$ cat src/rtl/spw_pkg.sv
// Shared types and constants for the SpaceWire link-interface state machine.
package spw_pkg;

  typedef enum logic [2:0] {
    ERROR_RESET = 3'd0,
    ERROR_WAIT  = 3'd1,
    READY       = 3'd2,
    STARTED     = 3'd3,
    CONNECTING  = 3'd4,
    RUN         = 3'd5
  } state_t;

  localparam int unsigned ERR_DISC = 0;
  localparam int unsigned ERR_PAR  = 1;
  localparam int unsigned ERR_ESC  = 2;

  localparam int unsigned T_6U4_DEF  = 640;
  localparam int unsigned T_12U8_DEF = 1280;
  localparam int unsigned TMR_W_DEF  = 12;

  typedef struct packed {
    logic rx_en;
    logic tx_en;
    logic fct_allow;
    logic data_allow;
    logic running;
  } link_out_t;

  function automatic link_out_t state_outputs(state_t s);
    link_out_t o;
    o = '0;
    case (s)
      ERROR_WAIT, READY: o.rx_en = 1'b1;
      STARTED: begin
        o.rx_en = 1'b1;
        o.tx_en = 1'b1;
      end
      CONNECTING: begin
        o.rx_en     = 1'b1;
        o.tx_en     = 1'b1;
        o.fct_allow = 1'b1;
      end
      RUN: begin
        o.rx_en      = 1'b1;
        o.tx_en      = 1'b1;
        o.fct_allow  = 1'b1;
        o.data_allow = 1'b1;
        o.running    = 1'b1;
      end
      default: o = '0;
    endcase
    return o;
  endfunction

endpackage

$ cat src/rtl/spw_link_ctrl_if.sv
// Bundle of receiver events, host commands and link status for one SpaceWire port.
interface spw_link_ctrl_if;
  logic       link_start;
  logic       auto_start;
  logic       link_disable;
  logic       rx_got_null;
  logic       rx_got_fct;
  logic       rx_got_nchar;
  logic       rx_got_time;
  logic       rx_err_disc;
  logic       rx_err_par;
  logic       rx_err_esc;
  logic       credit_err;
  logic       rx_enable;
  logic       tx_enable;
  logic       tx_fct_allow;
  logic       tx_data_allow;
  logic       link_running;
  logic [2:0] state;
  logic [2:0] err_last;

  modport master (
    output link_start, auto_start, link_disable,
           rx_got_null, rx_got_fct, rx_got_nchar, rx_got_time,
           rx_err_disc, rx_err_par, rx_err_esc, credit_err,
    input  rx_enable, tx_enable, tx_fct_allow, tx_data_allow,
           link_running, state, err_last
  );

  modport slave (
    input  link_start, auto_start, link_disable,
           rx_got_null, rx_got_fct, rx_got_nchar, rx_got_time,
           rx_err_disc, rx_err_par, rx_err_esc, credit_err,
    output rx_enable, tx_enable, tx_fct_allow, tx_data_allow,
           link_running, state, err_last
  );
endinterface

$ cat src/rtl/spw_link_timer.sv
// State dwell timer: cleared on state entry, counts up, saturates at T_12U8.
module spw_link_timer #(
  parameter int unsigned T_6U4  = 640,
  parameter int unsigned T_12U8 = 1280,
  parameter int unsigned TMR_W  = 12
) (
  input  logic clk,
  input  logic rst,
  input  logic i_clr,
  output logic o_at_6u4,
  output logic o_at_12u8
);

  localparam logic [TMR_W-1:0] C_6U4_M1  = TMR_W'(T_6U4 - 1);
  localparam logic [TMR_W-1:0] C_12U8_M1 = TMR_W'(T_12U8 - 1);
  localparam logic [TMR_W-1:0] C_SAT     = TMR_W'(T_12U8);

  logic [TMR_W-1:0] r_cnt;

  always_ff @(posedge clk) begin
    if (rst || i_clr) begin
      r_cnt <= '0;
    end else if (r_cnt != C_SAT) begin
      r_cnt <= r_cnt + 1'b1;
    end
  end

  assign o_at_6u4  = (r_cnt == C_6U4_M1);
  assign o_at_12u8 = (r_cnt == C_12U8_M1);

endmodule

$ cat src/rtl/spw_link_ctrl.sv
// SpaceWire exchange-level link-interface FSM (ErrorReset..Run).
// Optional SPW_ERR_CNT_EN adds a saturating err_count output.
module spw_link_ctrl
  import spw_pkg::*;
#(
  parameter int unsigned T_6U4  = T_6U4_DEF,
  parameter int unsigned T_12U8 = T_12U8_DEF,
  parameter int unsigned TMR_W  = TMR_W_DEF
) (
  input  logic             clk,
  input  logic             rst,
  spw_link_ctrl_if.slave   bus
`ifdef SPW_ERR_CNT_EN
  ,
  output logic [7:0]       err_count
`endif
);

  state_t    r_state;
  state_t    w_state_nxt;
  link_out_t r_out;
  logic      r_got_null;
  logic [2:0] r_err_last;

  logic w_at_6u4;
  logic w_at_12u8;
  logic w_clr;
  logic w_err;
  logic w_rx_evt;
  logic w_link_en;
  logic w_null_seen;
  logic w_err_trans;
  logic [2:0] w_err_bits;

  spw_link_timer #(
    .T_6U4  (T_6U4),
    .T_12U8 (T_12U8),
    .TMR_W  (TMR_W)
  ) u_timer (
    .clk       (clk),
    .rst       (rst),
    .i_clr     (w_clr),
    .o_at_6u4  (w_at_6u4),
    .o_at_12u8 (w_at_12u8)
  );

  // Disconnect only counts once the link has seen a NULL.
  always_comb begin
    w_err_bits           = '0;
    w_err_bits[ERR_DISC] = bus.rx_err_disc & r_got_null;
    w_err_bits[ERR_PAR]  = bus.rx_err_par;
    w_err_bits[ERR_ESC]  = bus.rx_err_esc;
    w_err       = |w_err_bits;
    w_rx_evt    = bus.rx_got_fct | bus.rx_got_nchar | bus.rx_got_time;
    w_link_en   = !bus.link_disable &&
                  (bus.link_start || (bus.auto_start && r_got_null));
    w_null_seen = r_got_null | bus.rx_got_null;
  end

  always_comb begin
    w_state_nxt = r_state;
    w_err_trans = 1'b0;
    case (r_state)
      ERROR_RESET: begin
        if (w_at_6u4) w_state_nxt = ERROR_WAIT;
      end
      ERROR_WAIT: begin
        if (w_err) begin
          w_state_nxt = ERROR_RESET;
          w_err_trans = 1'b1;
        end else if (w_rx_evt) w_state_nxt = ERROR_RESET;
        else if (w_at_12u8)     w_state_nxt = READY;
      end
      READY: begin
        if (w_err) begin
          w_state_nxt = ERROR_RESET;
          w_err_trans = 1'b1;
        end else if (w_rx_evt) w_state_nxt = ERROR_RESET;
        else if (w_link_en)     w_state_nxt = STARTED;
      end
      STARTED: begin
        if (w_err) begin
          w_state_nxt = ERROR_RESET;
          w_err_trans = 1'b1;
        end else if (w_rx_evt || bus.link_disable) w_state_nxt = ERROR_RESET;
        else if (w_at_12u8)   w_state_nxt = ERROR_RESET;
        else if (w_null_seen) w_state_nxt = CONNECTING;
      end
      CONNECTING: begin
        if (w_err) begin
          w_state_nxt = ERROR_RESET;
          w_err_trans = 1'b1;
        end else if (bus.rx_got_nchar || bus.rx_got_time || bus.link_disable)
          w_state_nxt = ERROR_RESET;
        else if (w_at_12u8)      w_state_nxt = ERROR_RESET;
        else if (bus.rx_got_fct) w_state_nxt = RUN;
      end
      RUN: begin
        if (w_err || bus.credit_err) begin
          w_state_nxt = ERROR_RESET;
          w_err_trans = 1'b1;
        end else if (!w_link_en) w_state_nxt = ERROR_RESET;
      end
      default: w_state_nxt = ERROR_RESET;
    endcase
  end

  assign w_clr = (w_state_nxt != r_state);

  // Outputs are decoded from the next state so they stay aligned with r_state.
  always_ff @(posedge clk) begin
    if (rst) begin
      r_state    <= ERROR_RESET;
      r_out      <= '0;
      r_err_last <= '0;
    end else begin
      r_state <= w_state_nxt;
      r_out   <= state_outputs(w_state_nxt);
      if (w_err_trans) begin
        r_err_last <= (r_state == RUN && bus.credit_err) ? 3'b111 : w_err_bits;
      end
    end
  end

  always_ff @(posedge clk) begin
    if (rst || r_state == ERROR_RESET) begin
      r_got_null <= 1'b0;
    end else if (bus.rx_got_null && r_out.rx_en) begin
      r_got_null <= 1'b1;
    end
  end

`ifdef SPW_ERR_CNT_EN
  logic [7:0] r_err_cnt;

  always_ff @(posedge clk) begin
    if (rst) begin
      r_err_cnt <= '0;
    end else if (w_err_trans && r_err_cnt != 8'hFF) begin
      r_err_cnt <= r_err_cnt + 8'd1;
    end
  end

  assign err_count = r_err_cnt;
`endif

  assign bus.rx_enable     = r_out.rx_en;
  assign bus.tx_enable     = r_out.tx_en;
  assign bus.tx_fct_allow  = r_out.fct_allow;
  assign bus.tx_data_allow = r_out.data_allow;
  assign bus.link_running  = r_out.running;
  assign bus.state         = r_state;
  assign bus.err_last      = r_err_last;

endmodule

$ cat src/flat_wrapper.sv
// flat-port wrapper written by rule: the top's interface ports become plain ports
module spw_link_ctrl_flat import spw_pkg::*;
#(
  parameter int unsigned T_6U4  = T_6U4_DEF,
  parameter int unsigned T_12U8 = T_12U8_DEF,
  parameter int unsigned TMR_W  = TMR_W_DEF
)
  (clk, rst, bus_link_start, bus_auto_start, bus_link_disable, bus_rx_got_null, bus_rx_got_fct, bus_rx_got_nchar, bus_rx_got_time, bus_rx_err_disc, bus_rx_err_par, bus_rx_err_esc, bus_credit_err, bus_rx_enable, bus_tx_enable, bus_tx_fct_allow, bus_tx_data_allow, bus_link_running, bus_state, bus_err_last);
  spw_link_ctrl_if bus_i ();
  input  logic clk;
  input  logic rst;
  input wire logic [$bits(bus_i.link_start)-1:0] bus_link_start;
  input wire logic [$bits(bus_i.auto_start)-1:0] bus_auto_start;
  input wire logic [$bits(bus_i.link_disable)-1:0] bus_link_disable;
  input wire logic [$bits(bus_i.rx_got_null)-1:0] bus_rx_got_null;
  input wire logic [$bits(bus_i.rx_got_fct)-1:0] bus_rx_got_fct;
  input wire logic [$bits(bus_i.rx_got_nchar)-1:0] bus_rx_got_nchar;
  input wire logic [$bits(bus_i.rx_got_time)-1:0] bus_rx_got_time;
  input wire logic [$bits(bus_i.rx_err_disc)-1:0] bus_rx_err_disc;
  input wire logic [$bits(bus_i.rx_err_par)-1:0] bus_rx_err_par;
  input wire logic [$bits(bus_i.rx_err_esc)-1:0] bus_rx_err_esc;
  input wire logic [$bits(bus_i.credit_err)-1:0] bus_credit_err;
  output wire logic [$bits(bus_i.rx_enable)-1:0] bus_rx_enable;
  output wire logic [$bits(bus_i.tx_enable)-1:0] bus_tx_enable;
  output wire logic [$bits(bus_i.tx_fct_allow)-1:0] bus_tx_fct_allow;
  output wire logic [$bits(bus_i.tx_data_allow)-1:0] bus_tx_data_allow;
  output wire logic [$bits(bus_i.link_running)-1:0] bus_link_running;
  output wire logic [$bits(bus_i.state)-1:0] bus_state;
  output wire logic [$bits(bus_i.err_last)-1:0] bus_err_last;
  assign bus_i.link_start = bus_link_start;
  assign bus_i.auto_start = bus_auto_start;
  assign bus_i.link_disable = bus_link_disable;
  assign bus_i.rx_got_null = bus_rx_got_null;
  assign bus_i.rx_got_fct = bus_rx_got_fct;
  assign bus_i.rx_got_nchar = bus_rx_got_nchar;
  assign bus_i.rx_got_time = bus_rx_got_time;
  assign bus_i.rx_err_disc = bus_rx_err_disc;
  assign bus_i.rx_err_par = bus_rx_err_par;
  assign bus_i.rx_err_esc = bus_rx_err_esc;
  assign bus_i.credit_err = bus_credit_err;
  assign bus_rx_enable = bus_i.rx_enable;
  assign bus_tx_enable = bus_i.tx_enable;
  assign bus_tx_fct_allow = bus_i.tx_fct_allow;
  assign bus_tx_data_allow = bus_i.tx_data_allow;
  assign bus_link_running = bus_i.link_running;
  assign bus_state = bus_i.state;
  assign bus_err_last = bus_i.err_last;
  spw_link_ctrl #(.T_6U4(T_6U4), .T_12U8(T_12U8), .TMR_W(TMR_W)) u_core (.clk(clk), .rst(rst), .bus(bus_i));
endmodule
$ cat config.mk
export PLATFORM = ihp-sg13g2
export DESIGN_NAME = spw_link_ctrl_flat
export DESIGN_NICKNAME = d
export VERILOG_FILES = /design/src/rtl/spw_pkg.sv /design/src/rtl/spw_link_ctrl_if.sv /design/src/rtl/spw_link_timer.sv /design/src/rtl/spw_link_ctrl.sv /design/src/flat_wrapper.sv
export SDC_FILE = /design/constraint.sdc
export NUM_CORES = 1
export LEC_CHECK = 0
export BUFFER_PORTS_ARGS = -buffer_cell sg13g2_buf_2
export CAP_MARGIN = 30
export CORE_MARGIN = 22
export CORE_UTILIZATION = 40
export CTS_CLUSTER_DIAMETER = 150
export DETAILED_ROUTE_END_ITERATION = 10
export PLACE_DENSITY_LB_ADDON = 0.2
export SLEW_MARGIN = 10
export SYNTH_ARGS = -nofsm -noshare
export SYNTH_HDL_FRONTEND = slang
export SYNTH_SLANG_ARGS = --single-unit
$ cat constraint.sdc
create_clock -name clk -period 1.6 [get_ports clk]
set_input_delay 0.08 -clock clk [delete_from_list [all_inputs] [get_ports clk]]
set_output_delay 0.08 -clock clk [all_outputs]
set_load 0.02 [all_outputs]
$ cat ihp-sg13g2_excerpts/config.mk
# Some lines of ihp-sg13g2/config.mk
# The design's config.mk overrides what is set with ?=.
export DONT_USE_CELLS += \
sg13g2_lgcp_1 \
sg13g2_sighold \
sg13g2_slgcp_1 \
sg13g2_dfrbp_2
export CORE_MARGIN ?= 17.5
export PLACE_DENSITY ?= 0.65
export MIN_ROUTING_LAYER    ?= Metal2
export MAX_ROUTING_LAYER    ?= Metal5
$ cat ihp-sg13g2_excerpts/tech.lef
# Some lines of ihp-sg13g2/lef/sg13g2_tech.lef
LAYER Metal2
  TYPE ROUTING ;
  DIRECTION VERTICAL ;
  PITCH 0.48 ;
  WIDTH 0.20 ;
END Metal2
LAYER Metal3
  TYPE ROUTING ;
  DIRECTION HORIZONTAL ;
  PITCH 0.42 ;
  WIDTH 0.20 ;
END Metal3
LAYER Metal4
  TYPE ROUTING ;
  DIRECTION VERTICAL ;
  PITCH 0.48 ;
  WIDTH 0.20 ;
END Metal4
LAYER Metal5
  TYPE ROUTING ;
  DIRECTION HORIZONTAL ;
  PITCH 0.42 ;
  WIDTH 0.20 ;
END Metal5
# Some lines of ihp-sg13g2/lef/sg13g2_stdcell.lef
SITE CoreSite
  CLASS CORE ;
  SIZE 0.48 BY 3.78 ;
END CoreSite
$ cat ihp-sg13g2_excerpts/setRC.tcl
# Some lines of ihp-sg13g2/setRC.tcl
# kohm/um and pF/um, for estimates until the routed wires are extracted.
set_layer_rc -layer Metal2 -resistance 2.53519E-03 -capacitance 1.69121E-04
set_layer_rc -layer Metal3 -resistance 1.54329E-03 -capacitance 1.82832E-04
set_layer_rc -layer Metal4 -resistance 6.31424E-04 -capacitance 1.66454E-04
set_layer_rc -layer Metal5 -resistance 6.84051E-04 -capacitance 8.57431E-05
set_wire_rc -signal -resistance 2.07259E-03 -capacitance 1.73072E-04
set_wire_rc -clock -resistance 2.48603E-03 -capacitance 1.44812E-04
$ cat ihp-sg13g2_excerpts/cells.lib
/* Parts of the Liberty data used for synthesis and timing (excerpt, values as in the source).
   Cells: for some kinds of gate, the type with the most instances after synthesis (run 1). It also
   covers part of the worst setup path after synthesis (run 1). Delay tables are given for some arcs
   of that path, cut to the rows and columns near its slews and loads. Further tables are examples,
   with their first few index points only. Everything else is left out. */
/* ihp-sg13g2/lib/sg13g2_stdcell_typ_1p20V_25C.lib */
library (sg13g2_stdcell_typ_1p20V_25C) {
  delay_model : table_lookup;
  capacitive_load_unit (1,pf);
  leakage_power_unit : "1pW";
  time_unit : "1ns";
  voltage_unit : "1V";
  nom_temperature : 25;
  nom_voltage : 1.2;
  operating_conditions (sg13g2_stdcell_typ_1p20V_25C) {
    process : 1;
    temperature : 25;
    voltage : 1.2;
  }
  lu_table_template (TIMING_DELAY_7x7ds1) {
    variable_1 : input_net_transition;
    variable_2 : total_output_net_capacitance;
  }
  power_lut_template (passive_POWER_7x1ds1) {
    variable_1 : input_transition_time;
  }
  cell (sg13g2_a21oi_1) {
    area : 9.072;
    pin (Y) {
      direction : "output";
      function : "!((A1*A2)+B1)";
      timing () {
        related_pin : "A2";
        timing_sense : negative_unate;
        timing_type : combinational;
        cell_fall (TIMING_DELAY_7x7ds1) {
          index_1 ("0.0186, 0.0966");
          index_2 ("0.001, 0.0234, 0.039");
          values ( \
            "0.0437264, 0.138243, 0.202253", \
            "0.0725252, 0.175583, 0.240124" \
          );
        }
      }
    }
    pin (A1) {
      direction : "input";
      capacitance : 0.00301392;
      rise_capacitance : 0.00298592;
      fall_capacitance : 0.00304192;
    }
    pin (A2) {
      direction : "input";
      capacitance : 0.00304949;
      rise_capacitance : 0.00309582;
      fall_capacitance : 0.00300316;
    }
    pin (B1) {
      direction : "input";
      capacitance : 0.00287829;
      rise_capacitance : 0.0029488;
      fall_capacitance : 0.00280779;
    }
  }
  cell (sg13g2_and2_1) {
    area : 9.072;
    cell_leakage_power : 137.61;
    pin (X) {
      direction : "output";
      function : "(A*B)";
      timing () {
        related_pin : "B";
        timing_sense : positive_unate;
        timing_type : combinational;
        cell_rise (TIMING_DELAY_7x7ds1) {
          index_1 ("0.0186, 0.0966, 0.174");
          index_2 ("0.001, 0.0234");
          values ( \
            "0.0708644, 0.139707", \
            "0.101782, 0.171414", \
            "0.12286, 0.19369" \
          );
        }
      }
    }
    pin (A) {
      direction : "input";
      capacitance : 0.00254256;
      rise_capacitance : 0.00254437;
      fall_capacitance : 0.00254074;
    }
    pin (B) {
      direction : "input";
      capacitance : 0.00253612;
      rise_capacitance : 0.0025895;
      fall_capacitance : 0.00248274;
    }
  }
  cell (sg13g2_buf_4) {
    area : 14.5152;
    pin (X) {
      direction : "output";
      function : "A";
      timing () {
        related_pin : "A";
        timing_sense : positive_unate;
        timing_type : combinational;
        cell_rise (TIMING_DELAY_7x7ds1) {
          index_1 ("0.0186, 0.0966, 0.174");
          index_2 ("0.001, 0.0936");
          values ( \
            "0.0708627, 0.146472", \
            "0.112562, 0.189354", \
            "0.142069, 0.221334" \
          );
        }
      }
    }
    pin (A) {
      direction : "input";
      capacitance : 0.00370215;
      rise_capacitance : 0.0038592;
      fall_capacitance : 0.00354511;
    }
  }
  cell (sg13g2_dfrbpq_1) {
    area : 48.9888;
    cell_leakage_power : 510.516;
    pin (Q) {
      direction : "output";
      function : "IQ";
      timing () {
        related_pin : "CLK";
        timing_sense : non_unate;
        timing_type : rising_edge;
        cell_rise (TIMING_DELAY_7x7ds1) {
          index_1 ("0.0186, 0.0966");
          index_2 ("0.0234, 0.039, 0.0648");
          values ( \
            "0.221556, 0.264872, 0.336742", \
            "0.259702, 0.303134, 0.374646" \
          );
        }
      }
    }
    pin (CLK) {
      direction : "input";
      capacitance : 0.00276968;
      rise_capacitance : 0.00296935;
      fall_capacitance : 0.00253673;
      internal_power () {
        rise_power (passive_POWER_7x1ds1) {
          index_1 ("0.0186, 0.0966");
          values ( \
            "0.0110468, 0.0106605" \
          );
        }
      }
    }
    pin (D) {
      direction : "input";
      capacitance : 0.00141962;
      rise_capacitance : 0.00140953;
      fall_capacitance : 0.00142972;
    }
    pin (RESET_B) {
      direction : "input";
      capacitance : 0.00508666;
      rise_capacitance : 0.00509659;
      fall_capacitance : 0.00507838;
    }
    ff (IQ,IQN) {
      clear : "RESET_B'";
      clocked_on : "CLK";
      next_state : "D";
    }
  }
  cell (sg13g2_nand4_1) {
    area : 10.8864;
    cell_leakage_power : 91.5718;
    pin (Y) {
      direction : "output";
      function : "!(A*B*C*D)";
      timing () {
        related_pin : "C";
        timing_sense : negative_unate;
        timing_type : combinational;
        cell_fall (TIMING_DELAY_7x7ds1) {
          index_1 ("0.0186, 0.0966, 0.174");
          index_2 ("0.001, 0.0234, 0.039");
          values ( \
            "0.0791897, 0.257114, 0.379621", \
            "0.10484, 0.287102, 0.410026", \
            "0.122763, 0.31317, 0.436788" \
          );
        }
      }
    }
    pin (A) {
      direction : "input";
      capacitance : 0.00287103;
      rise_capacitance : 0.00290247;
      fall_capacitance : 0.00283958;
    }
    pin (B) {
      direction : "input";
      capacitance : 0.00301034;
      rise_capacitance : 0.00310698;
      fall_capacitance : 0.00291369;
    }
    pin (C) {
      direction : "input";
      capacitance : 0.00302907;
      rise_capacitance : 0.00313842;
      fall_capacitance : 0.00291972;
    }
    pin (D) {
      direction : "input";
      capacitance : 0.00299934;
      rise_capacitance : 0.00312127;
      fall_capacitance : 0.00287742;
    }
  }
  cell (sg13g2_nor3_1) {
    area : 9.072;
    cell_leakage_power : 95.0841;
    pin (Y) {
      direction : "output";
      function : "!(A+B+C)";
    }
    pin (A) {
      direction : "input";
      capacitance : 0.00301098;
      rise_capacitance : 0.00297013;
      fall_capacitance : 0.00305182;
    }
    pin (B) {
      direction : "input";
      capacitance : 0.00302226;
      rise_capacitance : 0.00301265;
      fall_capacitance : 0.00303188;
    }
    pin (C) {
      direction : "input";
      capacitance : 0.00289876;
      rise_capacitance : 0.00297618;
      fall_capacitance : 0.00282134;
    }
  }
  cell (sg13g2_o21ai_1) {
    area : 9.072;
    pin (Y) {
      direction : "output";
      function : "!((A1+A2)*B1)";
      timing () {
        related_pin : "A1";
        timing_sense : negative_unate;
        timing_type : combinational;
        cell_rise (TIMING_DELAY_7x7ds1) {
          index_1 ("0.0186, 0.0966");
          index_2 ("0.001, 0.0234");
          values ( \
            "0.0668415, 0.223627", \
            "0.0953483, 0.256032" \
          );
        }
      }
    }
    pin (A1) {
      direction : "input";
      capacitance : 0.00337155;
      rise_capacitance : 0.00346418;
      fall_capacitance : 0.00327892;
    }
    pin (A2) {
      direction : "input";
      capacitance : 0.0033406;
      rise_capacitance : 0.00352754;
      fall_capacitance : 0.00315366;
    }
    pin (B1) {
      direction : "input";
      capacitance : 0.00320963;
      rise_capacitance : 0.00329962;
      fall_capacitance : 0.00311964;
    }
  }
}
### Word-level counts from Yosys, hierarchy flattened

Index checks and enable logic that the tools add are counted.

* add/subtract/negate cells: 1
* equal/unequal tests: 14
* mux-type cells: 26
* bitwise gates (word level): 4
* reduce and logical (&&, ||, !) cells: 18

Operators with widths (number)
* $mux 3: 18
* $pmux 3 s6: 1
* $add 12x1->12 const B: 1
* $eq 12x10->1 const B: 1
* $eq 12x11->1 const B: 1
* $eq 3x2->1 const B: 4
* $eq 3x3->1 const B: 4
* $ne 12x11->1 const B: 1
* $logic_or 1x1->1: 7
* $eq 3x1->1 const B: 2
* $reduce_or 3->1: 2
* $mux 1: 5
* $reduce_or 5->1: 1
* $logic_and 1x1->1: 4
* $reduce_or 4->1: 1
* $logic_not 3->1: 1
* $ne 3x3->1: 1
* $or 1x1->1: 3
* $mux 2: 1
* $pmux 1 s2: 1
* $reduce_or 2->1: 1
* $and 1x1->1: 1
* $logic_not 1->1: 1

* register bits after elaboration: 24
* input bits: 13
* output and inout port bits: 11
* logic and storage cells: 72

### Logic depth before layout (Yosys ltp)

Gate-level depths: netlist (run 1).

* depth after elaboration: 10
* mapped depth: 9
* mapped depth without buffers: 6

### Hierarchy

From an unflattened synthesis (run 1), not the netlist that was laid out.

* cell total of the unflattened synthesis: 159
* area, all modules: 2449.3 sq um

By module, submodules not included
* spw_link_ctrl: times used 1, cells each 90, area an instance 1268.2 sq um, sequential area each 489.9 sq um
* spw_link_timer: times used 1, cells each 69, area an instance 1181.2 sq um, sequential area each 587.9 sq um

### Worst setup path before layout (run 1)

No wires, ideal clock.

* kind: register to register
* from: register u_core.r_state[2], in the netlist u_core.bus.state[2]
* to: register u_core.u_timer.r_cnt[3]
* library setup time: 0.127 ns
* data arrival time: 1.177 ns
* required time: 1.473 ns
* setup slack: 0.296 ns
* cell stages (with the launch flop): 10
* buffers on the path: 3
* clock period less this slack: 1.304 ns
* path through: dfrbpq_1 buf_2 nor2b_1 and2_1 a21oi_1 o21ai_1 buf_4 buf_4 nand4_1 o21ai_1

* longest elaborated chain between the ends: 7
* elaborated cells between the ends (all ways): 26
* those cells by class: eq/ne: 6; mux: 18; reduce/logical: 2

RTL lines
* from (decl): line spw_link_ctrl.sv:19 `state_t r_state;`
* from (signal assigned): line spw_link_ctrl.sv:117 `r_state <= w_state_nxt;`
* $mux 3, on equally long branches: line spw_link_ctrl.sv:96, spw_link_ctrl.sv:87
* $mux 3, on equally long branches: line spw_link_ctrl.sv:95, spw_link_ctrl.sv:86
* $mux 3, on equally long branches: line spw_link_ctrl.sv:93, spw_link_ctrl.sv:85
* $mux 3, on equally long branches: line spw_link_ctrl.sv:90, spw_link_ctrl.sv:82
* $pmux 3 s6: line spw_link_ctrl.sv:63 `case (r_state)`
* $ne 3x3->1 *: line spw_link_ctrl.sv:108 `assign w_clr = (w_state_nxt != r_state);`
* $logic_or 1x1->1 *: line spw_link_timer.sv:21 `if (rst || i_clr) begin`
* to (signal assigned): line spw_link_timer.sv:24 `r_cnt <= r_cnt + 1'b1;`
* to (decl): line spw_link_timer.sv:18 `logic [TMR_W-1:0] r_cnt;`

Every way passes the cells marked *; elsewhere a longest branch is shown, timed or not.
A chain may end at the register's enable or synchronous reset.

### Worst setup path after layout (run 1)

* from: register u_core.r_state[2], in the netlist u_core.bus.state[2]
* to: register u_core.u_timer.r_cnt[8]

The elaborated chain is that of the path after synthesis.

### The excerpt's cells in the synthesized netlist (run 1)

Instances and area
* dfrbpq_1: number 22, area of all instances 1077.8 sq um
* nand4_1: number 21, area of all instances 228.6 sq um
* and2_1: number 13, area of all instances 117.9 sq um
* nor3_1: number 13, area of all instances 117.9 sq um
* a21oi_1: number 11, area of all instances 99.8 sq um
* o21ai_1: number 8, area of all instances 72.6 sq um
* buf_4: number 6, area of all instances 87.1 sq um
* other types (23): number 128, area of all instances 1346.2 sq um
* total: number 222, area of all instances 3147.9 sq um

### Worst setup path after synthesis (run 1), arc by arc

No wires, ideal clock.

* kind: register to register
* clock arrival at the launching flip-flop: 0.0000 ns

Arcs
* dfrbpq_1: timing arc CLK->Q, transitions rise->rise, input transition 0.0000 ns, fanout 4, load capacitance 0.0307 pF, cell delay 0.2326 ns
* buf_2: timing arc A->X, transitions rise->rise, input transition 0.1322 ns, fanout 10, load capacitance 0.0286 pF, cell delay 0.1480 ns
* nor2b_1: timing arc B_N->Y, transitions rise->rise, input transition 0.0714 ns, fanout 2, load capacitance 0.0057 pF, cell delay 0.1224 ns
* and2_1: timing arc B->X, transitions rise->rise, input transition 0.0663 ns, fanout 2, load capacitance 0.0062 pF, cell delay 0.1058 ns
* a21oi_1: timing arc A2->Y, transitions rise->fall, input transition 0.0417 ns, fanout 2, load capacitance 0.0058 pF, cell delay 0.0728 ns
* o21ai_1: timing arc A1->Y, transitions fall->rise, input transition 0.0836 ns, fanout 1, load capacitance 0.0039 pF, cell delay 0.1110 ns
* buf_4: timing arc A->X, transitions rise->rise, input transition 0.0794 ns, fanout 9, load capacitance 0.0254 pF, cell delay 0.1235 ns
* buf_4: timing arc A->X, transitions rise->rise, input transition 0.0444 ns, fanout 10, load capacitance 0.0308 pF, cell delay 0.1091 ns
* nand4_1: timing arc C->Y, transitions rise->fall, input transition 0.0482 ns, fanout 1, load capacitance 0.0031 pF, cell delay 0.1059 ns
* o21ai_1: timing arc B1->Y, transitions fall->rise, input transition 0.0778 ns, fanout 1, load capacitance 0.0014 pF, cell delay 0.0459 ns

* data arrival time: 1.1773 ns
* required time: 1.4730 ns
* setup slack: 0.2957 ns

==> impl_metrics.py, run 1 <==
metrics = {
    "status": {
        "status": "finished clean",
    },
    "grt": {
        "antenna_found_initial": 0,
        "grt_overflow": 0,
        "grt_util_all_layers": 0.0512,
        "grt_pass1_wl_um": 10300,
        "grt_start_max_net_pins": 9,
        "grt_pass1_vias": 1718,
    },
    "clock_tree": {
        "cts_root_buffer": "buf_4",
        "cts_made_buffers": 5,
        "cts.sinks": 22,
        "cts_hold_buf": 0,
        "path_clk_slew_ps": 50,
        "clock_latency_ps": 190,
        "htreeDepth": 2,
        "clock_path_buffers": 2,
        "tritoncts": "built",
    },
    "timing": {
        "slew_headroom": 0.880,
        "fin_ws_ps": 100,
        "worst-slew-pin-transition_ps": 300,
        "hold_viol": 0,
        "clock.fmax_mhz": 667,
        "fin_setup_tns_ps": 0,
        "rsz0062_at_grt": "true",
        "finalClockSkew_ps": 7.85,
        "setup_viol": 0,
        "drv_fanout": 0,
        "finalCriticalPeriod_ps": 1500,
        "fin_crit_sh": 0.937,
        "drv_slew": 0,
    },
    "power_and_ir_drop": {
        "max-vdd-ir-drop_v": 0.00482,
        "power.density_nw_per_um2": 290,
        "power_leakage_nw": 261,
    },
    "min_path": {
        "min_to": "u_core.bus.state[0]",
        "hp-class": "in -> reg",
        "hold_start": "rst",
        "holdPathStages": 2,
    },
    "floorplan": {
        "start_util": 0.410,
        "ios": 24,
        "die_y_um": 133,
        "core-area_um2": 7680,
        "tap_cells": 0,
        "die_w_um": 133,
        "die_area_um2": 17600,
        "row_count": 23,
    },
    "setup_path": {
        "startpoint_type": "flop",
        "endpoint_kind": "flop",
        "timing.rr.start": "u_core.bus.state[2]",
        "cp_max_fo": 8,
        "reg2reg_depth": 8,
        "worst-r2r-setup-slack_ps": 100,
        "crit_arrival_ps": 1570,
        "reg2reg_to": "u_core.u_timer.r_cnt[8]",
        "crit_type": "reg -> reg",
        "worstPathRequired_ps": 1670,
    },
    "final_layout": {
        "nNetsFinal": 296,
        "diodes": 0,
        "final_cell_mix": "29 x buf_2, 23 x buf_1, 22 x dfrbpq_1, 22 x tiehi, 21 x nand4_1",
        "final_area_um2": 3640,
        "layout_commonest_cell": "buf_2",
        "syn2layout_area_growth_pct": 15.5,
        "drive_above_1_share": 0.134,
    },
    "place": {
        "placed_cell_area_um2": 3540,
        "port_buffers": 23,
        "dp.final_hpwl_um": 5240,
        "post-place-ws_ps": 116,
        "place.gp.congestion": 0.539,
    },
    "route": {
        "drt_pre_antenna_iters": 4,
        "wl_per_cell_um": 22.8,
        "routed_via_density": 6.17,
        "detail-route-antenna-nets": 0,
        "drt_iter0_drc": 92,
        "wl_um": 6460,
        "drc": 0,
        "num_vias": 1745,
    },
    "synth": {
        "synth.distinct_cells": 30,
        "synthFlopType": "dfrbpq_1",
        "syn-cell-area_um2": 3150,
        "avgSynthCellArea_um2": 14.2,
        "synth_warnings": 1,
        "ys_seq_elements": 22,
        "syn_inst": 222,
        "ys_seq_area_frac": 0.342,
    },
    "run": {
        "maxCapViolCount": 0,
    },
}
[layer usage]
| metal | vias up | GRT usage | wire [um] |
|---|---|---|---|
| Metal1 | 932 | - | - |
| Metal2 | 775 | 0.130 | 3370 |
| Metal3 | 38 | 0.0804 | 2910 |
| Metal4 | 0 | 0 | 184 |
| Metal5 | - | 0 | 0 |
[critical path: stages, from the launching register on]
cell      delay [ps]
dfrbpq_1         260
buf_1            180
nor2b_1          160
and2_1           120
a21oi_1           80
o21ai_1          180
buf_1            190
nand4_1          140
nand2b_1          60
[cells in the mapped netlist, types with 3 or more instances]
cell type / number / area (um^2)
dfrbpq_1: 22 / 1080
and2_1: 13 / 118
inv_1: 8 / 43.5
buf_1: 9 / 65.3
mux2_1: 3 / 54.4
and3_1: 4 / 50.8
and4_1: 8 / 116
nor3_1: 13 / 118
o21ai_1: 8 / 72.6
buf_4: 6 / 87.1
nand2b_1: 7 / 63.5
nand4_1: 21 / 229
a21oi_1: 11 / 99.8
xnor2_1: 6 / 87.1
a21o_1: 4 / 50.8
nand3_1: 5 / 45.4
buf_2: 4 / 36.3
nor2b_1: 5 / 45.4
or2_1: 4 / 36.3
nor4_1: 9 / 98.0
nand2_1: 16 / 116
a22oi_1: 3 / 32.5
nor2_1: 11 / 79.8
a221oi_1: 10 / 145
xor2_1: 5 / 72.6
[logic make-up after synthesis]
logic type,after synthesis,share of synthesized area
flops,22,0.342
compound gates,37,0.132
other cells,1,0.00231
xor+xnor,11,0.0507
mux,3,0.0173
buf+inv,27,0.0738
simple gates,121,0.382
[registers in the layout, indices dropped and copies added, names as in the netlist]
register and cells:
u_core.bus.err_last 3, u_core.u_timer.r_cnt 12, u_core.bus.state 3, u_core.bus.tx_enable 1, u_core.bus.rx_enable 1, u_core.bus.tx_data_allow 1, u_core.r_got_null 1
[through the flow]
step                      hold WS (ps)  instances   util  power (mW)
final                             31.0        283  0.474        1.05
after CTS                         26.2        283  0.472        1.07
after floorplan                    195        243      -       0.795
after global routing              31.7        283  0.474        1.09
after global placement             241        276  0.461       0.817
after detailed placement           242        276  0.461       0.817
[how the worst max path moves through the flow]
stage                     slack (ps)  depth (start not counted)                       to                start
final                            100                          8  u_core.u_timer.r_cnt[8]  u_core.bus.state[2]
after CTS                         90                          8  u_core.u_timer.r_cnt[8]  u_core.bus.state[1]
after detailed placement         120                          8  u_core.u_timer.r_cnt[8]  u_core.bus.state[1]
after global placement            80                          8  u_core.u_timer.r_cnt[8]  u_core.bus.state[1]
after global routing             -30                          8  u_core.u_timer.r_cnt[8]  u_core.bus.state[2]
after floorplan                  300                          9  u_core.u_timer.r_cnt[3]  u_core.bus.state[2]
[where the power goes]
group          total, mW  internal, mW  switching [mW]
clock network      0.245         0.119           0.126
logic             0.0543        0.0223          0.0320
registers          0.754         0.749         0.00566
total               1.05         0.890           0.164
[repair_timing]
action / in CTS / in global routing
setup endpoints to repair: 0 / 4
gates resized for setup: 0 / 1
setup buffers: 0 / 0
[cell type report]
class / instances / area (um^2)
sequential: 22 / 1080
multi-input combinational: 172 / 1840
inverter: 8 / 43.5
clock buffer: 5 / 72.6
fill: 490 / 4040
tie: 22 / 160
clock inverter: 2 / 10.9
timing repair buffer: 52 / 430
No activity file was read; power rests on OpenSTA's default activity.
==> run 2, diff against run 1 <==
- GPL_ROUTABILITY_DRIVEN: not set -> 0
- HOLD_SLACK_MARGIN: not set -> 0.15
==> run 2 against run 1 <==
Combinational power grew 12%. Clock-buffer cell count stayed put. Wire length rose by 0.54%. Via count up 1.1%. Clock power about the same. Clock skew about the same. Sequential power about the same. Flip-flop and latch count did not move. Final area up 2.1%. Final cell count grew 1.4%. Die area stayed put. Critical path type is now in -> reg.
==> impl_metrics.py, run 2 (synthesis results as in run 1) <==
metrics = {
    "status": {
        "status": "finished clean",
    },
    "power_and_ir_drop": {
        "p_int_mw": 0.895,
        "power_frac_comb": 0.057,
        "p_sw_mw": 0.166,
        "sw_frac_of_total": 0.157,
        "seq_power_share": 0.710,
        "clock_power_share": 0.232,
        "power_leakage_nw": 256,
        "p_total_mw": 1.06,
        "max-vdd-ir-drop_v": 0.00492,
        "power.density_nw_per_um2": 286,
    },
    "timing": {
        "drv_fanout": 0,
        "worst-slew-pin-transition_ps": 249,
        "fin_crit_sh": 0.943,
        "finalClockSkew_ps": 8.31,
        "rsz0062_at_grt": "true",
        "hold_ws_ps": 185,
        "clock.fmax_mhz": 663,
        "fin_setup_tns_ps": 0,
        "hold_viol": 0,
        "setup_viol": 0,
        "drv_slew": 0,
        "slew_headroom": 0.901,
        "finalCriticalPeriod_ps": 1510,
    },
    "floorplan": {
        "die_y_um": 133,
        "row_count": 23,
        "ios": 24,
        "die_w_um": 133,
        "die_area_um2": 17600,
        "start_util": 0.410,
        "tap_cells": 0,
        "core-area_um2": 7680,
    },
    "final_layout": {
        "layout_commonest_cell": "buf_2",
        "syn2layout_area_growth_pct": 17.9,
        "multi_input_area_um2": 1850,
        "largest_register_ffs": 12,
        "drive_above_1_share": 0.136,
        "final_cell_count_no_fill": 287,
        "diodes": 0,
        "final_cell_mix": "29 x buf_2, 23 x buf_1, 22 x dfrbpq_1, 22 x tiehi, 21 x nand4_1",
        "top_register": "u_core.u_timer.r_cnt",
        "nNetsFinal": 300,
        "nFillCells": 490,
        "seq_area_um2": 1080,
    },
    "clock_tree": {
        "cts.sinks": 22,
        "tritoncts": "built",
        "path_clk_slew_ps": 40,
        "clock_latency_ps": 200,
        "cts_root_buffer": "buf_4",
        "post-cts-setup-buffers": 0,
        "clock_path_buffers": 2,
        "cts_made_buffers": 5,
        "htreeDepth": 2,
    },
    "grt": {
        "grt_pass1_wl_um": 10300,
        "grt_util_all_layers": 0.0515,
        "grt_overflow": 0,
        "grt_pass1_vias": 1738,
        "grt_start_max_net_pins": 9,
        "antenna_found_initial": 0,
    },
    "route": {
        "drt_pre_antenna_iters": 4,
        "num_vias": 1764,
        "detail-route-antenna-nets": 0,
        "routed_via_density": 6.15,
        "drt_iter0_drc": 75,
        "wl_um": 6500,
        "wl_per_cell_um": 22.6,
        "drc": 0,
    },
    "min_path": {
        "hp-class": "in -> reg",
    },
    "run": {
        "maxCapViolCount": 0,
    },
    "setup_path": {
        "cp_max_fo": 7,
        "crit_type": "in -> reg",
        "worstPathRequired_ps": 1680,
        "endpoint_kind": "flop",
        "crit_arrival_ps": 1590,
        "startpoint_type": "input pin",
    },
    "place": {
        "dp.final_hpwl_um": 5240,
        "place_inst": 276,
        "port_buffers": 23,
    },
}
[run 2: cell types whose count changed in the layout (fill, tap and decap cells not counted), sizes merged]
cell	before	now
dlygate4sd3	0	4
[run 2: critical path, stage by stage]
cell and delay [ps]:
dlygate4sd3_1 360, buf_2 80, nor2_1 120, nand3_1 190, a21o_1 250, buf_1 170, nor3_1 130, and2_1 110
mux2_1 90
[run 2: final cells by class]
| type | instances | area share |
|---|---|---|
| clock buffer | 5 | 0.0196 |
| timing repair buffer | 56 | 0.133 |
| sequential | 22 | 0.290 |
| tie | 22 | 0.0430 |
| inverter | 8 | 0.0117 |
| multi-input combinational | 172 | 0.499 |
| clock inverter | 2 | 0.00293 |
[run 2: timing repair]
item | in CTS | in global routing
resized for setup | 0 | 2
endpoints found under the hold margin | 5 | 0
endpoints found under the setup margin | 0 | 11
hold buffers | 4 | 0
[run 2: per-stage QoR]
stage | util | setup WS [ps] | cell area (um^2)
after floorplan | - | 296 | 3300
after global placement | 0.461 | 83.0 | 3540
after detailed placement | 0.461 | 116 | 3540
after CTS | 0.481 | 42.2 | 3690
after global routing | 0.483 | -20.6 | 3710
final | 0.483 | 91.1 | 3710
[run 2: final timing paths]
path / from / end / slack [ps] / cells past startpoint
worst max-delay path: bus_rx_err_esc / u_core.u_timer.r_cnt[9] / 90 / 9
worst min-delay path: bus_rx_got_fct / u_core.bus.tx_data_allow / 190 / 4
worst max register to register: u_core.bus.state[2] / u_core.u_timer.r_cnt[8] / 110 / 8
worst min register to register: u_core.bus.err_last[1] / u_core.bus.err_last[1] / 310 / 2
[run 2: layer usage]
| layer | GRT usage | vias up | wire length (um) |
|---|---|---|---|
| Metal5 | 0 | - | 0 |
| Metal2 | 0.131 | 777 | 3290 |
| Metal4 | 0 | 0 | 262 |
| Metal1 | - | 940 | - |
| Metal3 | 0.0813 | 47 | 2950 |
[run 2: power by group through the flow]
stage                     combinational [mW]  sequential (mW)  clock [mW]
after floorplan                       0.0326            0.763           0
after global placement                0.0528            0.764           0
after detailed placement              0.0527            0.764           0
after CTS                             0.0587            0.753       0.260
after global routing                  0.0678            0.754       0.277
final                                 0.0608            0.754       0.247
==> run 3, diff against run 2 <==
- BUFFER_PORTS_ARGS: -buffer_cell sg13g2_buf_2 -> -buffer_cell sg13g2_buf_1
- CORE_MARGIN: 22 -> 20
==> run 3 against run 2 <==
Flip-flop and latch count did not move. Global-route usage rose by 0.70 points. Maximum frequency fell by 0.26%. Clock-buffer cell count did not move. Via count barely moved. Clock power barely moved. Die area fell by 5.9%. Combinational power fell by 3%. Total power fell by 0.44%. Critical endpoint is now u_core.u_timer.r_cnt[11].
==> impl_metrics.py, run 3 (synthesis results as in run 1) <==
metrics = {
    "floorplan": {
        "die_w_um": 129,
        "start_util": 0.429,
        "tap_cells": 0,
        "ios": 24,
        "row_count": 22,
        "core-area_um2": 7340,
        "die_y_um": 129,
        "die_area_um2": 16600,
    },
    "clock_tree": {
        "path_clk_slew_ps": 50,
        "cts_made_buffers": 5,
        "clock_latency_ps": 190,
        "cts.sinks": 22,
        "cts_root_buffer": "buf_4",
        "tritoncts": "built",
        "htreeDepth": 2,
        "clock_path_buffers": 2,
    },
    "setup_path": {
        "path_cells": "dlygate4sd3_1, buf_1, nor2_2, nand3_1, a21o_1, buf_1, nor3_1, and2_1, mux2_1",
        "timing.rr.start": "u_core.bus.state[0]",
        "worstPathRequired_ps": 1680,
        "cp_max_fo": 7,
        "crit_path_end": "u_core.u_timer.r_cnt[11]",
        "reg2reg_depth": 7,
        "crit_path_start": "bus_rx_err_esc",
        "worst-r2r-setup-slack_ps": 120,
        "endpoint_kind": "flop",
        "crit_arrival_ps": 1590,
        "crit_type": "in -> reg",
        "reg2reg_to": "u_core.u_timer.r_cnt[7]",
        "crit_top_cell": "buf_1",
        "cp_slowest_cell": "dlygate4sd3_1",
        "startpoint_type": "input pin",
        "cpPeakStageDelay_ps": 360,
    },
    "final_layout": {
        "nNetsFinal": 297,
        "top_register": "u_core.u_timer.r_cnt",
        "largest_register_ffs": 12,
        "fin_util": 0.501,
        "final_cell_mix": "41 x buf_1, 22 x dfrbpq_1, 22 x tiehi, 21 x nand4_1, 16 x nand2_1",
        "layout_commonest_cell": "buf_1",
        "drive_above_1_share": 0.0704,
        "diodes": 0,
        "syn2layout_area_growth_pct": 16.9,
    },
    "power_and_ir_drop": {
        "power_leakage_nw": 238,
        "power.density_nw_per_um2": 287,
        "max-vdd-ir-drop_v": 0.00366,
        "p_total_mw": 1.06,
    },
    "place": {
        "dp.final_hpwl_um": 5120,
        "port_buffers": 23,
        "post-place-ws_ps": 128,
    },
    "timing": {
        "slew_headroom": 0.904,
        "finalCriticalPeriod_ps": 1510,
        "drv_slew": 0,
        "worst-slew-pin-transition_ps": 241,
        "drv_fanout": 0,
        "hold_ws_ps": 206,
        "fin_setup_tns_ps": 0,
        "finalClockSkew_ps": 6.22,
        "clock.fmax_mhz": 661,
        "setup_viol": 0,
        "hold_viol": 0,
        "rsz0062_at_grt": "false",
        "fin_crit_sh": 0.946,
        "fin_ws_ps": 87.1,
    },
    "route": {
        "wl_metal2_um": 3340,
        "detail-route-antenna-nets": 0,
        "routed-wl-metal3_um": 3150,
        "wl_per_cell_um": 23.4,
        "top_layer": "Metal4",
        "drt_pre_antenna_iters": 4,
        "num_vias": 1763,
        "drt_iter0_drc": 97,
        "routed_via_density": 6.21,
        "wl_metal4_um": 151,
        "wl_um": 6650,
        "drc": 0,
    },
    "grt": {
        "grt_overflow": 0,
        "grt_pass1_vias": 1810,
        "antenna_found_initial": 0,
        "grt_start_max_net_pins": 9,
        "grt_pass1_wl_um": 10900,
        "grt_util_all_layers": 0.0585,
    },
    "run": {
        "maxCapViolCount": 0,
    },
    "min_path": {
        "hp-class": "in -> reg",
        "hold_start": "bus_link_start",
    },
    "status": {
        "status": "finished clean",
    },
}
[run 3: cell count changes in the layout (fill, tap and decap cells not counted), sizes merged]
cell / before / now
dlygate4sd3: 4 / 5
buf: 57 / 53
[run 3: critical path, delay by kind of cell]
family / cells / cell delay (ps)
compound gates: 1 / 230
buf+inv: 3 / 610
mux: 1 / 90
simple gates: 4 / 580
[run 3: worst min path at each step]
stage,end,slack [ps],depth (start not counted)
after floorplan,u_core.bus.err_last[1],200,2
after detailed placement,u_core.bus.err_last[2],280,3
after global placement,u_core.bus.err_last[2],280,3
after CTS,u_core.bus.state[2],190,4
after global routing,u_core.bus.err_last[0],220,3
final,u_core.bus.state[2],210,5
[run 3: repair_timing]
action,in CTS,in global routing
hold buffers,5,0
setup buffers,0,0
gates resized for setup,0,7
endpoints found under the setup margin,0,12
hold endpoints to repair,4,0
[run 3: where the power goes]
group	total (mW)	internal [mW]	switching (mW)
logic	0.0592	0.0249	0.0343
registers	0.754	0.749	0.00513
clock network	0.244	0.119	0.125
total	1.06	0.893	0.164
[run 3: layout make-up]
cell class | count | area (um^2)
Multi-Input combinational cell | 172 | 1870
Timing Repair Buffer | 53 | 448
Fill cell | 448 | 3660
Clock buffer | 5 | 72.6
Tie cell | 22 | 160
Clock inverter | 2 | 10.9
Sequential cell | 22 | 1080
Inverter | 8 | 43.5
[run 3: per-layer routing]
metal   global-route usage  vias to the layer above
Metal3              0.0982                       29
Metal5                   0                        -
Metal4                   0                        0
Metal1                   -                      931
Metal2               0.141                      803
[run 3: per-stage QoR]
step	std cells	cell area, um^2
2_1_floorplan	243	3300
3_3_place_gp	272	3470
4_1_cts	284	3640
6_report	284	3680
5_1_grt	284	3680
3_5_place_dp	272	3470
